### src/rtl/game_pkg.sv
// game_pkg: shared state, winner and player-index definitions for the game-round controller.
package game_pkg;
    typedef enum logic [1:0] {IDLE = 2'd0, PLAY = 2'd1, OVER = 2'd2} state_t;
    localparam logic [1:0] WIN_NONE = 2'd0;
    localparam logic [1:0] WIN_P1 = 2'd1;
    localparam logic [1:0] WIN_P2 = 2'd2;
    localparam logic P1 = 1'b0;
    localparam logic P2 = 1'b1;
endpackage

### src/rtl/score_arbiter_ctrl_if.sv
// score_arbiter_ctrl_if: player request inputs and score/indicator outputs of the round controller.
interface score_arbiter_ctrl_if #(parameter int SCORE_W = 4);
    logic start;
    logic p1_point;
    logic p2_point;
    logic [SCORE_W-1:0] score_p1;
    logic [SCORE_W-1:0] score_p2;
    logic p1_grant;
    logic p2_grant;
    logic playing;
    logic game_over;
    logic [1:0] winner;
    modport master (
        output start, p1_point, p2_point,
        input score_p1, score_p2, p1_grant, p2_grant, playing, game_over, winner
    );
    modport slave (
        input start, p1_point, p2_point,
        output score_p1, score_p2, p1_grant, p2_grant, playing, game_over, winner
    );
endinterface

### src/rtl/rr_arb2.sv
// rr_arb2: two-requester round-robin arbiter; a tie goes to the player not granted last.
module rr_arb2
    import game_pkg::*;
(
    input  logic       clk,
    input  logic       rst,
    input  logic [1:0] req,
    input  logic       advance,
    output logic [1:0] grant,
    output logic       last_grant
);
    always_comb grant = &req ? (last_grant == P2 ? 2'b01 : 2'b10) : req;
    always_ff @(posedge clk) begin
        if (rst) last_grant <= P2;
        else if (advance && |req) last_grant <= grant[1] ? P2 : P1;
    end
endmodule

### src/rtl/score_arbiter_ctrl.sv
// score_arbiter_ctrl: two-player round FSM with round-robin arbitrated score updates and win detection.
module score_arbiter_ctrl
    import game_pkg::*;
#(
    parameter int SCORE_W = 4,
    parameter int WIN_SCORE = 9
) (
    input logic clk,
    input logic rst,
    score_arbiter_ctrl_if.slave bus
);
    localparam logic [SCORE_W-1:0] WIN_M1 = SCORE_W'(WIN_SCORE - 1);
    state_t state;
    logic pend1, pend2, last_grant;
    logic [1:0] req, grant, grant_q, winner_q;
    logic [SCORE_W-1:0] s1, s2;
    assign req = state == PLAY ? {pend2 | bus.p2_point, pend1 | bus.p1_point} : 2'b00;
    rr_arb2 u_arb (
        .clk(clk),
        .rst(rst),
        .req(req),
        .advance(state == PLAY),
        .grant(grant),
        .last_grant(last_grant)
    );
    always_ff @(posedge clk) begin
        if (rst) begin
            state <= IDLE;
            s1 <= '0;
            s2 <= '0;
            grant_q <= 2'b00;
            winner_q <= WIN_NONE;
            pend1 <= 1'b0;
            pend2 <= 1'b0;
        end else begin
            grant_q <= grant;
            case (state)
                PLAY: if (|req) begin
                    // under contention the previous last_grant holder is the loser and keeps its request
                    pend1 <= &req && last_grant == P1;
                    pend2 <= &req && last_grant == P2;
                    if (grant[0]) begin
                        s1 <= s1 + 1'b1;
                        if (s1 == WIN_M1) begin
                            state <= OVER;
                            winner_q <= WIN_P1;
                            pend1 <= 1'b0;
                            pend2 <= 1'b0;
                        end
                    end else begin
                        s2 <= s2 + 1'b1;
                        if (s2 == WIN_M1) begin
                            state <= OVER;
                            winner_q <= WIN_P2;
                            pend1 <= 1'b0;
                            pend2 <= 1'b0;
                        end
                    end
                end
                IDLE, OVER: begin
                    pend1 <= 1'b0;
                    pend2 <= 1'b0;
                    if (bus.start) begin
                        state <= PLAY;
                        s1 <= '0;
                        s2 <= '0;
                        winner_q <= WIN_NONE;
                    end
                end
                default: state <= IDLE;
            endcase
        end
    end
    assign bus.score_p1 = s1;
    assign bus.score_p2 = s2;
    assign bus.p1_grant = grant_q[0];
    assign bus.p2_grant = grant_q[1];
    assign bus.winner = winner_q;
    assign bus.playing = state == PLAY;
    assign bus.game_over = state == OVER;
endmodule

### src/flat_wrapper.sv
// flat-port wrapper written by rule: the top's interface ports become plain ports
module score_arbiter_ctrl_flat import game_pkg::*;
#(
    parameter int SCORE_W = 4,
    parameter int WIN_SCORE = 9
)
  (clk, rst, bus_start, bus_p1_point, bus_p2_point, bus_score_p1, bus_score_p2, bus_p1_grant, bus_p2_grant, bus_playing, bus_game_over, bus_winner);
  score_arbiter_ctrl_if #(.SCORE_W(SCORE_W)) bus_i ();
  input logic clk;
  input logic rst;
  input wire logic [$bits(bus_i.start)-1:0] bus_start;
  input wire logic [$bits(bus_i.p1_point)-1:0] bus_p1_point;
  input wire logic [$bits(bus_i.p2_point)-1:0] bus_p2_point;
  output wire logic [$bits(bus_i.score_p1)-1:0] bus_score_p1;
  output wire logic [$bits(bus_i.score_p2)-1:0] bus_score_p2;
  output wire logic [$bits(bus_i.p1_grant)-1:0] bus_p1_grant;
  output wire logic [$bits(bus_i.p2_grant)-1:0] bus_p2_grant;
  output wire logic [$bits(bus_i.playing)-1:0] bus_playing;
  output wire logic [$bits(bus_i.game_over)-1:0] bus_game_over;
  output wire logic [$bits(bus_i.winner)-1:0] bus_winner;
  assign bus_i.start = bus_start;
  assign bus_i.p1_point = bus_p1_point;
  assign bus_i.p2_point = bus_p2_point;
  assign bus_score_p1 = bus_i.score_p1;
  assign bus_score_p2 = bus_i.score_p2;
  assign bus_p1_grant = bus_i.p1_grant;
  assign bus_p2_grant = bus_i.p2_grant;
  assign bus_playing = bus_i.playing;
  assign bus_game_over = bus_i.game_over;
  assign bus_winner = bus_i.winner;
  score_arbiter_ctrl #(.SCORE_W(SCORE_W), .WIN_SCORE(WIN_SCORE)) u_core (.clk(clk), .rst(rst), .bus(bus_i));
endmodule
### config.mk
export PLATFORM = ihp-sg13g2
export DESIGN_NAME = score_arbiter_ctrl_flat
export DESIGN_NICKNAME = d
export VERILOG_FILES = /design/src/rtl/game_pkg.sv /design/src/rtl/score_arbiter_ctrl_if.sv /design/src/rtl/rr_arb2.sv /design/src/rtl/score_arbiter_ctrl.sv /design/src/flat_wrapper.sv
export SDC_FILE = /design/constraint.sdc
export NUM_CORES = 1
export LEC_CHECK = 0
export BUFFER_PORTS_ARGS = -buffer_cell sg13g2_buf_2
export CAP_MARGIN = 30
export CORE_AREA = 17 17 80 83
export CTS_CLUSTER_SIZE = 5
export DETAILED_ROUTE_END_ITERATION = 12
export DIE_AREA = 0 0 97 100
export PLACE_DENSITY = 0.66
export SYNTH_ARGS = -nofsm -noshare
export SYNTH_HDL_FRONTEND = slang
export SYNTH_SLANG_ARGS = --single-unit
### constraint.sdc
create_clock -name clk -period 3.3 [get_ports clk]
set_input_delay 0.495 -clock clk [delete_from_list [all_inputs] [get_ports clk]]
set_output_delay 0.495 -clock clk [all_outputs]
set_load 0.1 [all_outputs]
==> summary.txt <==
Run status
  – Status: completed

Critical path
  – Worst EP required: 3380 ps
  – R2R cell count: 6
  – Worst reg2reg startpoint: u_core.state[1]
  – Critical Path End Type: register
  – Crit Path Category: in -> reg
  – Worst R2R Setup Slack: 1860 ps
  – Setup crit start kind: primary input
  – CP Data Arrival Time: 1570 ps
  – FF-to-FF End: u_core.bus.score_p2[3]
  – Crit-path max FO: 8

Worst hold path
  – WHS Endpoint: u_core.bus.winner[1]
  – HP Class: reg -> reg
  – Hold Crit Depth: 2
  – Hold Startpoint: u_core.bus.winner[1]

Die
  – Tapcells: 0
  – Initial Util: 0.454
  – # IOs: 19
  – Full die area: 0.00970 sq mm
  – Row count: 16
  – Core area: around 0.0038 sq mm
  – Die height: 100 um
  – Die W: a little under 100 um

Global routing
  – First-pass GRT wire length: 5460 um
  – Vias in the first global route: 890
  – GRT Resource Usage Total: 0.0538
  – Initial antenna violation count: 0
  – Remaining global-route overflow: 0
  – Largest net degree at the start of global routing: 9

STA
  – Fin. Hold Viols: 0
  – Setup TNS: 0 ps
  – Final setup fails: 0
  – Fmax: 671 MHz
  – Worst-margin pin slew: 390 ps
  – Period minus WS final: between 1000 and 1500 ps
  – RSZ-0062 raised after global routing: false
  – Skew final: 14.1 ps
  – Slew Limit Fails: 0
  – Crit share post-route: 0.451
  – Max-fanout violation count: 0
  – Slew margin rel.: 0.844

Layout
  – Diodes inserted: 0
  – Area grow syn2layout: 20.2%
  – Area of the multi-input gates: about 800 sq um
  – Fillers: 226
  – Sequential Area: ~830 sq um
  – Post-Layout Cell Count: 152
  – Nets@finish: 156
  – Layout cell share with drive strength beyond 1: 0.158

Route
  – Pre-antenna DRT Iters: 4
  – Antenna Nets Post-Route: 0
  – DR iter-0 viols: 97
  – Vias per cell: ~5.7
  – Routed length on Metal4: 47 um
  – Drt total wl: about 3200 um
  – Metal3 WL: 1350 um
  – DRC: 0
  – Avg WL per Cell: 20.8 um
  – DR vias: 870
  – Routed Metal2 length: 1770 um

Clocking
  – Post-CTS Setup Bufs: 0
  – Clock buffer depth: 2
  – Reg clk slew, reported paths: 60 ps
  – Htree depth: 2
  – Clock root buffer master: buf_2
  – CTS tree: done
  – Clk Latency, worst-skew pair: roughly 200 ps
  – TritonCTS Buffers: 5
  – CTS resizes: 0
  – Clock Sinks: 17
  – Post-CTS Hold Fix Bufs: 0

Place
  – IO Port Bufs: 18
  – HPWL reported at the end of detailed placement: approximately 2400 um
  – Global placement routability congestion: 0.474
  – Placed insts: 144

Logic synthesis
  – Post-synthesis register bit count: 17
  – Synth cell count leaders: dfrbpq_1 (17), a21oi_1 (13), nor2_1 (12)
  – Top_reg_cell synth: dfrbpq_1
  – Synth top area cells: dfrbpq_1 (49%), a21oi_1 (6.9%), mux2_1 (5.3%)
  – Post-Synthesis Cells: 109
  – Share of the synthesized area in the top cell type: 0.486
  – Post-synthesis sequential area ratio: 0.486
  – Yosys top cell by area: dfrbpq_1
  – Dominant cell by count in the synthesized netlist: dfrbpq_1
  – Unique masters post-synth: 23
  – Yosys Warn Count: 1
  – Post-synth design cell area: 0.00171 sq mm
  – Avg Inst Size Synth: 15.7 sq um

Power and ir drop
  – Lkg Pwr: about 110 nW
  – Pwr dens: between 200 and 250 mW/mm^2
  – Max VDD drop: 0.00129 V

Job
  – Max_cap viols: 0
[worst max-delay path: stages]
cell      delay, ps
buf_2            60
or2_1           110
a221oi_1        340
buf_1           230
nor2_1          110
mux2_1          150
a21oi_1          70
[worst max path at each step]
stage                         start                      to  slack, ps
floorplan           u_core.state[1]  u_core.bus.score_p2[1]       1810
global placement       bus_p2_point    u_core.bus.winner[0]       1680
detailed placement     bus_p2_point  u_core.bus.score_p2[1]       1620
CTS                 u_core.state[0]             bus_playing       1810
global route        u_core.state[0]  u_core.bus.score_p1[1]       1720
finish                 bus_p2_point  u_core.bus.score_p2[1]       1810
[state kept, by name (all words and copies together), names as in the netlist]
signal and cells:
u_core.bus.score_p1 4, u_core.bus.score_p2 4, u_core.bus.winner 2, u_core.grant_q 2
u_core.state 2, u_core.pend1 1, u_core.pend2 1, u_core.u_arb.last_grant 1
[stage by stage]
stage / cell area [sq um] / hold WS (ps) / total power, W / worst slack (ps) / util
global route: 2060 / 372 / 0.000466 / 1720 / 0.546
floorplan: 1830 / 304 / 0.000350 / 1810 / -
global placement: 2000 / 317 / 0.000365 / 1680 / 0.529
detailed placement: 2000 / 321 / 0.000366 / 1620 / 0.529
finish: 2060 / 329 / 0.000447 / 1810 / 0.546
CTS: 2060 / 339 / 0.000449 / 1810 / 0.546
[layer usage]
metal,GRT usage,part of all wire
Metal2,0.149,0.56
Metal3,0.0771,0.43
Metal4,0,0.015
Metal5,0,0
[area by class of cell]
class | count | share of cell area
Clock inverter | 3 | 0.00793
Timing Repair Buffer | 23 | 0.0969
Multi-Input combinational cell | 79 | 0.388
Clock buffer | 5 | 0.0220
Tie cell | 17 | 0.0599
Inverter | 8 | 0.0211
Sequential cell | 17 | 0.404
[cell usage in the layout, fill, tap and decap left out]
| master | instances |
|---|---|
| buf_2 | 23 |
| nand3_1 | 6 |
| or2_1 | 2 |
| mux2_1 | 5 |
| nor3_1 | 2 |
| nand2_1 | 3 |
| buf_1 | 5 |
| inv_1 | 11 |
| nor4_1 | 3 |
| nand2b_1 | 2 |
| and2_1 | 1 |
| or3_1 | 1 |
| a21oi_1 | 13 |
| a221oi_1 | 3 |
| nand3b_1 | 4 |
| dfrbpq_1 | 17 |
| nor2b_1 | 7 |
| or4_1 | 3 |
| o21ai_1 | 10 |
| nor2_1 | 12 |
| tiehi | 17 |
| nand2b_2 | 1 |
| a22oi_1 | 1 |
[cells by family after synthesis]
kind of cell | after synthesis | synth area share
buffers and inverters | 12 | 0.0434
muxes | 5 | 0.0530
and+or+nand+nor | 47 | 0.260
other | 1 | 0.00424
AOI/OAI and AO/OA | 27 | 0.154
DFF | 17 | 0.486
[power breakdown]
group,switching [W],internal (W)
Clock,0.0000521,0.0000329
Combinational,0.0000498,0.0000205
Sequential,0.00000570,0.000286
(Power assumes the default switching activity.)
